`config.mk`:
```
export PLATFORM = asap7
export DESIGN_NAME = ap_ctrl_loop_sequencer
export DESIGN_NICKNAME = d
export VERILOG_FILES = /design/src/rtl/ap_ctrl_loop_sequencer.sv
export SDC_FILE = /design/constraint.sdc
export NUM_CORES = 1
export LEC_CHECK = 0
export ABC_AREA = 1
export BUFFER_PORTS_ARGS = -buffer_cell BUFx4_ASAP7_75t_R
export CAP_MARGIN = 20
export CORE_MARGIN = 1.5
export CORE_UTILIZATION = 46
export CORNER = WC
export DETAILED_ROUTE_END_ITERATION = 7
export HOLD_SLACK_MARGIN = 2.0
export PLACE_DENSITY = 0.72
export SYNTH_ARGS = -nofsm -noshare
export SYNTH_HDL_FRONTEND = slang
export SYNTH_SLANG_ARGS = --single-unit
```
`constraint.sdc`:
```
# times in ps, capacitances in fF
create_clock -name clock -period 680 [get_ports clock]
set_clock_uncertainty 15 [all_clocks]
set_input_delay 68 -clock clock [delete_from_list [all_inputs] [get_ports clock]]
set_output_delay 68 -clock clock [all_outputs]
set_load 5 [all_outputs]
```
`src/rtl/ap_ctrl_loop_sequencer.sv`:
```
// rtl/ap_ctrl_loop_sequencer.sv - ap_ctrl_hs sequencer splitting a length into burst and residual child runs
module ap_ctrl_loop_sequencer #(
    parameter int LEN_W      = 32,
    parameter int BURST_LOG2 = 4,
    parameter int CNT_W      = 32
) (
    input  logic                        clock,
    input  logic                        reset,
    input  logic                        ap_start,
    output logic                        ap_ready,
    output logic                        ap_done,
    output logic                        ap_idle,
    input  logic [LEN_W-1:0]            len,
    output logic                        burst_start,
    output logic [LEN_W-BURST_LOG2-1:0] burst_trips,
    input  logic                        burst_ready,
    input  logic                        burst_done,
    output logic                        resid_start,
    output logic [BURST_LOG2-1:0]       resid_trips,
    input  logic                        resid_ready,
    input  logic                        resid_done,
    output logic [CNT_W-1:0]            burst_cycles,
    output logic [CNT_W-1:0]            resid_cycles
);

    typedef enum logic [1:0] {
        IDLE      = 2'd0,
        BURST_RUN = 2'd1,
        RESID_RUN = 2'd2,
        DONE      = 2'd3
    } state_t;

    localparam logic [CNT_W-1:0] CNT_ONE = {{(CNT_W-1){1'b0}}, 1'b1};

    state_t                        state_q;
    logic                          armed_q;
    logic                          ap_done_q;
    logic                          burst_start_q;
    logic                          resid_start_q;
    logic [LEN_W-BURST_LOG2-1:0]   burst_trips_q;
    logic [BURST_LOG2-1:0]         resid_trips_q;
    logic [CNT_W-1:0]              burst_cycles_q;
    logic [CNT_W-1:0]              resid_cycles_q;
    logic [CNT_W-1:0]              burst_cycles_d;
    logic [CNT_W-1:0]              resid_cycles_d;
    logic [LEN_W-BURST_LOG2-1:0]   len_bursts;
    logic [BURST_LOG2-1:0]         len_resid;
    logic                          burst_exit;
    logic                          resid_exit;

    assign len_bursts = len[LEN_W-1:BURST_LOG2];
    assign len_resid  = len[BURST_LOG2-1:0];

    assign burst_cycles_d = (&burst_cycles_q) ? burst_cycles_q : burst_cycles_q + CNT_ONE;
    assign resid_cycles_d = (&resid_cycles_q) ? resid_cycles_q : resid_cycles_q + CNT_ONE;

    // A done only counts once the child has taken its start (ready now or earlier).
    assign burst_exit = burst_done && (!burst_start_q || burst_ready);
    assign resid_exit = resid_done && (!resid_start_q || resid_ready);

    always_ff @(posedge clock or posedge reset) begin
        if (reset) begin
            state_q        <= IDLE;
            armed_q        <= 1'b0;
            ap_done_q      <= 1'b0;
            burst_start_q  <= 1'b0;
            resid_start_q  <= 1'b0;
            burst_trips_q  <= '0;
            resid_trips_q  <= '0;
            burst_cycles_q <= '0;
            resid_cycles_q <= '0;
        end else begin
            armed_q   <= 1'b1;
            ap_done_q <= 1'b0;
            case (state_q)
                IDLE: begin
                    if (armed_q && ap_start) begin
                        burst_trips_q  <= len_bursts;
                        resid_trips_q  <= len_resid;
                        burst_cycles_q <= '0;
                        resid_cycles_q <= '0;
                        if (len_bursts != '0) begin
                            state_q       <= BURST_RUN;
                            burst_start_q <= 1'b1;
                        end else if (len_resid != '0) begin
                            state_q       <= RESID_RUN;
                            resid_start_q <= 1'b1;
                        end else begin
                            state_q   <= DONE;
                            ap_done_q <= 1'b1;
                        end
                    end
                end
                BURST_RUN: begin
                    burst_cycles_q <= burst_cycles_d;
                    if (burst_ready) begin
                        burst_start_q <= 1'b0;
                    end
                    if (burst_exit) begin
                        burst_start_q <= 1'b0;
                        if (resid_trips_q != '0) begin
                            state_q       <= RESID_RUN;
                            resid_start_q <= 1'b1;
                        end else begin
                            state_q   <= DONE;
                            ap_done_q <= 1'b1;
                        end
                    end
                end
                RESID_RUN: begin
                    resid_cycles_q <= resid_cycles_d;
                    if (resid_ready) begin
                        resid_start_q <= 1'b0;
                    end
                    if (resid_exit) begin
                        resid_start_q <= 1'b0;
                        state_q       <= DONE;
                        ap_done_q     <= 1'b1;
                    end
                end
                DONE: begin
                    state_q <= IDLE;
                end
                default: begin
                    state_q <= IDLE;
                end
            endcase
        end
    end

    // Until the first edge after reset, ap_start is not trusted, so report idle.
    assign ap_idle      = (state_q == IDLE) && (!armed_q || !ap_start);
    assign ap_done      = ap_done_q;
    assign ap_ready     = ap_done_q;
    assign burst_start  = burst_start_q;
    assign resid_start  = resid_start_q;
    assign burst_trips  = burst_trips_q;
    assign resid_trips  = resid_trips_q;
    assign burst_cycles = burst_cycles_q;
    assign resid_cycles = resid_cycles_q;

endmodule
```
==> flow_summary.yaml, run 1 <==
outcome:
  status: "complete, no violations"
floorplan:
  ios: 140
  die_h_um: 18.11
  die_x_um: 18.11
  fp.dieArea_um2: 327.8
  rows: 55
  core_area_um2: 223.7
  start_util_pct: 46.92
sta:
  post-route-min-period_ps: 539.2
  clock.fmax_ghz: 1.855
  rsz0062_at_grt: "no"
  tns_ps: 0
  report.final.slew_viol_count: 0
  fin_crit_sh_pct: 79.30
  maxSlewHeadroom_pct: 26.76
  hold_viol: 0
  finalSetupViolCount: 0
  tightest_slew_ps: 234.4
run:
  maxCapViolations: 0
power:
  leakage_uw: 1.428
  power_density_mw_per_mm2: 5866
  p_total_uw: 752.0
  ir_worst_vdd_uv: 2495
setup_path:
  crit_family: "simple AND/OR/NAND/NOR gates"
  critPathMaxFanout: 27
  cp_data_arrival_time_ps: 615
  cp.required_ps: 756
  cp_slowest_cell: "DFFASRHQNx1"
  crit_buf_inv: 0
  r2r_setup_slack_ps: 141
  crit_chain: "NOR2x2, NAND2x2, NOR2x2, NAND3x2, NOR3x2, NOR2x2, OAI21x1"
  critPathLaunch: "burst_cycles[0]"
  cp-end-kind: "flip-flop"
  crit_type: "flip-flop to flip-flop"
  startpoint_type: "flip-flop"
  r2r-start: "burst_cycles[0]"
  cpPeakStageDelay_ps: 132
  crit_path_frequent_cell: "NOR2x2"
cts:
  cts_hold_buf: 33
  h-tree-depth: 3
  path_clk_slew_ps: 48
  cts-resized-gates: 0
  cts_tree: "done"
  cts_buffer_depth: 2
  clk_latency_ps: 99
  numCtsBuffers: 9
  cts-root-buf: "BUFx4"
  clkSinkCount: 102
  post-cts-setup-buffers: 0
finish:
  layout-drive-gt1-share_pct: 25.14
  nets: 1108
  syn2layout_area_growth_pct: 22.13
  n_antenna_cell: 0
  fillers: 1228
  final_core_util_pct: 57.30
global_route:
  grt_max_degree: 67
  grt_pass1_vias: 6882
  grt.total_usage_pct: 8.176
  grt_first_pass_wirelength_mm: 3.480
  grt_overflow_total: 0
detailed_routing:
  drt_pass1_iterations: 3
  vias: 7482
  vias_per_cell: 6.319
  drc: 0
  avgRoutedWirePerCell_um: 1.826
  ant_nets: 0
  drt-initial-drc-count: 153
  totalWireLength_mm: 2.162
worst_hold_path:
  hold_start: "resid_done"
  hold_path_class: "primary input to flip-flop"
yosys:
  avgSynthCellArea_um2: 0.1294
  yosys_warnings: 1
  synth_cell_types: 29
  syn_inst: 811
  synth_seq_area_share_pct: 36.83
  synth_area_um2: 105.0
  ys_ff_latch: 102
placed_design:
  hpwl_mm: 1.664
  port-buffer-count: 139
  place_congestion: 0.5570
-- tightest hold or removal path, delay by kind of cell --
kind	cells	cell delay, ps
compound gates	3	54
buf+inv	1	34
-- worst paths after layout --
check,end,cells past startpoint
worst max-delay path,burst_cycles[1],7
worst min-delay path,ap_done,4
worst max register to register,burst_cycles[1],7
worst min register to register,resid_cycles[31],1
max in group asynchronous,burst_cycles[23],4
min in group asynchronous,burst_trips[14],3
-- cells in the final DEF (no fill, tap or decap), types with 7 or more instances in the layout --
cell         count
NAND2x1        112
NAND3x1         18
NOR2x1         155
TIEHIx1        103
OAI21x1        108
BUFx4          148
NAND2x2          8
INVx1          122
AO21x1          42
AND3x1          11
DFFASRHQNx1    102
BUFx2           33
XOR2x2          18
OA21x2          10
NOR2x2           8
AOI21x1         11
OR2x2            7
NOR3x1          14
AND2x2          16
-- metrics by stage --
step / std cells / hold WS (ps) / worst slack, ps / instance area (um^2)
after floorplan: 913 / 63.60 / 118.3 / 109.4
after global placement: 1135 / 67.65 / 151.6 / 123.8
after detailed placement: 1135 / 67.22 / 145.1 / 123.8
after CTS: 1184 / 9.693 / 140.5 / 128.2
after global routing: 1184 / 7.649 / 113.1 / 128.2
final: 1184 / 13.97 / 140.8 / 128.2
-- power by group --
part	switching [uW]	total (uW)	internal, uW
logic	254	421	166
registers	64.2	250	186
clock network	49.9	81.1	31.1
total	368	752	383
-- cells in the mapped netlist --
master,instances,share of area [%]
BUFx3,3,0.25
NOR3x2,2,0.56
NAND2x2,8,1.1
NOR2x1,155,13
INVx1,123,5.1
AND2x2,16,1.3
OA21x2,10,0.97
NOR3x1,14,2.1
OR3x1,5,0.42
BUFx6f,5,0.69
NAND2x1,112,9.3
AND3x1,11,0.92
AO21x1,42,3.5
XOR2x2,18,2.8
DFFASRHQNx1,102,37
NOR2x2,8,1.1
OR2x2,7,0.58
OAI21x1,108,12
BUFx4f,1,0.11
NAND3x2,2,0.56
BUFx2,18,1.3
INVx2,4,0.22
AND4x1,1,0.097
NAND3x1,18,2.8
INVx3,1,0.069
OA22x2,1,0.14
AOI21x1,11,1.2
TIEHIx1,1,0.042
BUFx12f,4,1.0
-- flip-flops by register name, summed over array words and instances (netlist names) --
| name | flops |
|---|---|
| burst_start | 1 |
| resid_trips | 4 |
| state_q | 2 |
| burst_trips | 28 |
| resid_cycles | 32 |
| resid_start | 1 |
| burst_cycles | 32 |
| ap_done | 1 |
| armed_q | 1 |
-- kinds of logic after synthesis --
group / Yosys count / share of synthesized area, %
AOI/OAI and AO/OA: 172 / 17.83
DFF: 102 / 36.83
and+or+nand+nor: 359 / 33.82
buffers and inverters: 159 / 8.722
other: 1 / 0.04167
xor gates and xnor gates: 18 / 2.750
-- per-layer routing --
metal  vias up  track usage (%)  wire length [um]
M1        2912                -                 -
M2        4123            18.94               850
M3         370            15.47              1011
M4          77            3.721               237
M5           0            2.066                63
M6           0                0                 0
M7           -                0                 0
-- final cells by class --
class / instances / area [um^2] / share of cell area [%]
Tie cell: 103 / 4.505 / 3.514
Clock buffer: 11 / 1.298 / 1.012
Clock inverter: 5 / 0.6853 / 0.5345
Timing Repair Buffer: 176 / 17.00 / 13.26
Tap cell: 110 / 3.208 / 2.502
Inverter: 128 / 5.730 / 4.469
Multi-Input combinational cell: 549 / 57.11 / 44.55
Sequential cell: 102 / 38.67 / 30.16
No activity file was read; power rests on OpenSTA's default activity.
==> run 2: changes to the inputs <==
--- a/config.mk
+++ b/config.mk
@@ -13,7 +13,7 @@
 export CORNER = WC
 export DETAILED_ROUTE_END_ITERATION = 7
 export HOLD_SLACK_MARGIN = 2.0
-export PLACE_DENSITY = 0.72
+export PLACE_DENSITY = 0.74
 export SYNTH_ARGS = -nofsm -noshare
 export SYNTH_HDL_FRONTEND = slang
 export SYNTH_SLANG_ARGS = --single-unit
==> constraint.sdc (replaced) <==
# times in ps, capacitances in fF
create_clock -name clock -period 480 [get_ports clock]
set_clock_uncertainty 15 [all_clocks]
set_input_delay 48 -clock clock [delete_from_list [all_inputs] [get_ports clock]]
set_output_delay 48 -clock clock [all_outputs]
set_load 5 [all_outputs]
==> run 2 against run 1 <==
Effect of this change: via count increased by 4.4%; first-iteration DRC count down 20%; routed wire length is 4.7% higher; largest cell class unchanged; sequential share of layout area decreased by 1.7 points; utilization rose by 3.4 points; flip-flop and latch count unchanged; combinational power up 56%; register-to-register slack got worse by 120 ps; critical path type unchanged; final cell count up 8.1%; setup slack worse by 120 ps; largest power group unchanged; design area grew 5.9%.
==> flow_summary.yaml, run 2 (synthesis results as in run 1) <==
detailed_routing:
  totalWireLength_mm: 2.263
  ant_nets: 0
  routed.top_layer: "M5"
  drt-initial-drc-count: 123
  drt_pass1_iterations: 4
  m4_wirelength_um: 240
  avgRoutedWirePerCell_um: 1.768
  wirelength_m2_um: 885
  vias_per_cell: 6.102
  drc: 0
  dr_wl_m3_mm: 1.074
  vias: 7810
worst_hold_path:
  hold_path_class: "primary input to flip-flop"
  hold_depth: 6
  hold_start: "resid_ready"
  hold_path_end: "resid_start"
setup_path:
  cp_slowest_cell: "DFFASRHQNx1"
  cp_data_arrival_time_ps: 513
  cp-end-kind: "flip-flop"
  r2r-start: "state_q[1]"
  cpPeakStageDelay_ps: 118
  reg2reg_to: "burst_cycles[7]"
  crit_type: "flip-flop to flip-flop"
  cp.required_ps: 534
  crit_chain: "INVx1, NOR2x1, NAND2x2, NOR3x2, NOR2x2, BUFx5, OAI21x1"
  r2r_cells: 7
  startpoint_type: "flip-flop"
  r2r_setup_slack_ps: 21
  critPathMaxFanout: 19
global_route:
  grt_pass1_vias: 7336
  grt_first_pass_wirelength_mm: 3.624
  grt_overflow_total: 0
  grt_max_degree: 56
  grt.total_usage_pct: 8.479
sta:
  post-route-min-period_ps: 458.6
  hold_viol: 0
  worst_slack_ps: 21.38
  clock.fmax_ghz: 2.180
  report.final.slew_viol_count: 0
  fin_crit_sh_pct: 95.54
  maxSlewHeadroom_pct: 35.07
  tightest_slew_ps: 207.8
  tns_ps: 0
  finalSetupViolCount: 0
  rsz0062_at_grt: "no"
outcome:
  status: "complete, no violations"
placed_design:
  hpwl_mm: 1.757
  port-buffer-count: 139
  place_congestion: 0.5806
  place_ws_ps: 28.00
power:
  internal_power_uw: 561.3
  seqPwrFrac_pct: 30.1
  power_density_mw_per_mm2: 8096
  leakage_uw: 1.556
  p_sw_uw: 536.8
  power.share.switching_pct: 48.82
  pwr-share-clk_pct: 10.3
  comb_power_share_pct: 59.6
  ir_worst_vdd_uv: 3295
cts:
  h-tree-depth: 3
  cts_buffer_depth: 2
  clk_latency_ps: 101
  clkSinkCount: 102
  path_clk_slew_ps: 49
  cts-root-buf: "BUFx4"
  cts_tree: "done"
  numCtsBuffers: 9
floorplan:
  core_area_um2: 223.7
  ios: 140
  fp.dieArea_um2: 327.8
  die_h_um: 18.11
  start_util_pct: 46.92
  die_x_um: 18.11
  rows: 55
finish:
  final_core_util_pct: 60.71
  final_cell_mix: "NOR2x1 (155), BUFx4 (148), BUFx2 (124), INVx1 (122), NAND2x1 (112)"
  fillers: 1248
  layout-drive-gt1-share_pct: 31.28
  mostFrequentLayoutCell: "NOR2x1"
  seq_area_um2: 38.67
  syn2layout_area_growth_pct: 29.39
  nets: 1204
  multi_input_area_um2: 57.11
  n_antenna_cell: 0
run:
  maxCapViolations: 0
run 2: critical path: cells and delay by family, from the launching register on:
family                 cells  cell delay [ps]
DFF                        1              118
and+or+nand+nor            4              163
AOI/OAI and AO/OA          1               25
buffers and inverters      2              102
run 2: metrics by stage:
step / hold WS (ps) / power (uW) / area [um^2] / instances
finish: 9.640 / 1100 / 135.8 / 1280
global route: 8.951 / 1144 / 135.8 / 1280
CTS: 5.697 / 1107 / 135.7 / 1278
detailed placement: 67.09 / 986.6 / 128.2 / 1191
global placement: 66.33 / 982.1 / 128.2 / 1191
floorplan: 43.60 / 806.6 / 109.5 / 913
run 2: worst max path at each step:
stage                startpoint                to  slack (ps)  cells past startpoint
2_1_floorplan  resid_cycles[28]   resid_cycles[0]          13                      8
3_3_place_gp    burst_cycles[4]  burst_cycles[21]          34                      8
3_5_place_dp    burst_cycles[4]  burst_cycles[21]          28                      8
4_1_cts         burst_cycles[4]  burst_cycles[21]          21                      8
5_1_grt         burst_cycles[0]  burst_cycles[21]           3                      8
6_report             state_q[1]   burst_cycles[7]          21                      7
run 2: power groups by stage:
stage	clock network, uW	registers [uW]	logic [uW]
4_1_cts	115	332	660
3_3_place_gp	0	336	646
6_report	113	331	656
3_5_place_dp	0	336	651
5_1_grt	121	337	686
2_1_floorplan	0	341	465
run 2: cell type report:
cell class | count | share of cell area, %
Tap cell | 110 | 2.362
Sequential cell | 102 | 28.47
Clock buffer | 9 | 0.6763
Tie cell | 103 | 3.317
Timing Repair Buffer | 272 | 17.89
Multi-Input combinational cell | 549 | 42.05
Inverter | 128 | 4.219
Clock inverter | 7 | 1.020
run 2: routing by layer:
metal / track usage [%] / up-vias
M3: 16.59 / 414
M1: - / 3105
M6: 0 / 0
M4: 3.313 / 78
M5: 1.979 / 0
M2: 19.63 / 4213
M7: 0 / -
run 2: repair_timing:
| action | in CTS | in global routing |
|---|---|---|
| endpoints found under the setup margin | 0 | 1 |
| hold buffers | 71 | 0 |
| resized for setup | 0 | 0 |
| endpoints found under the hold margin | 73 | 0 |
| setup buffers | 0 | 2 |
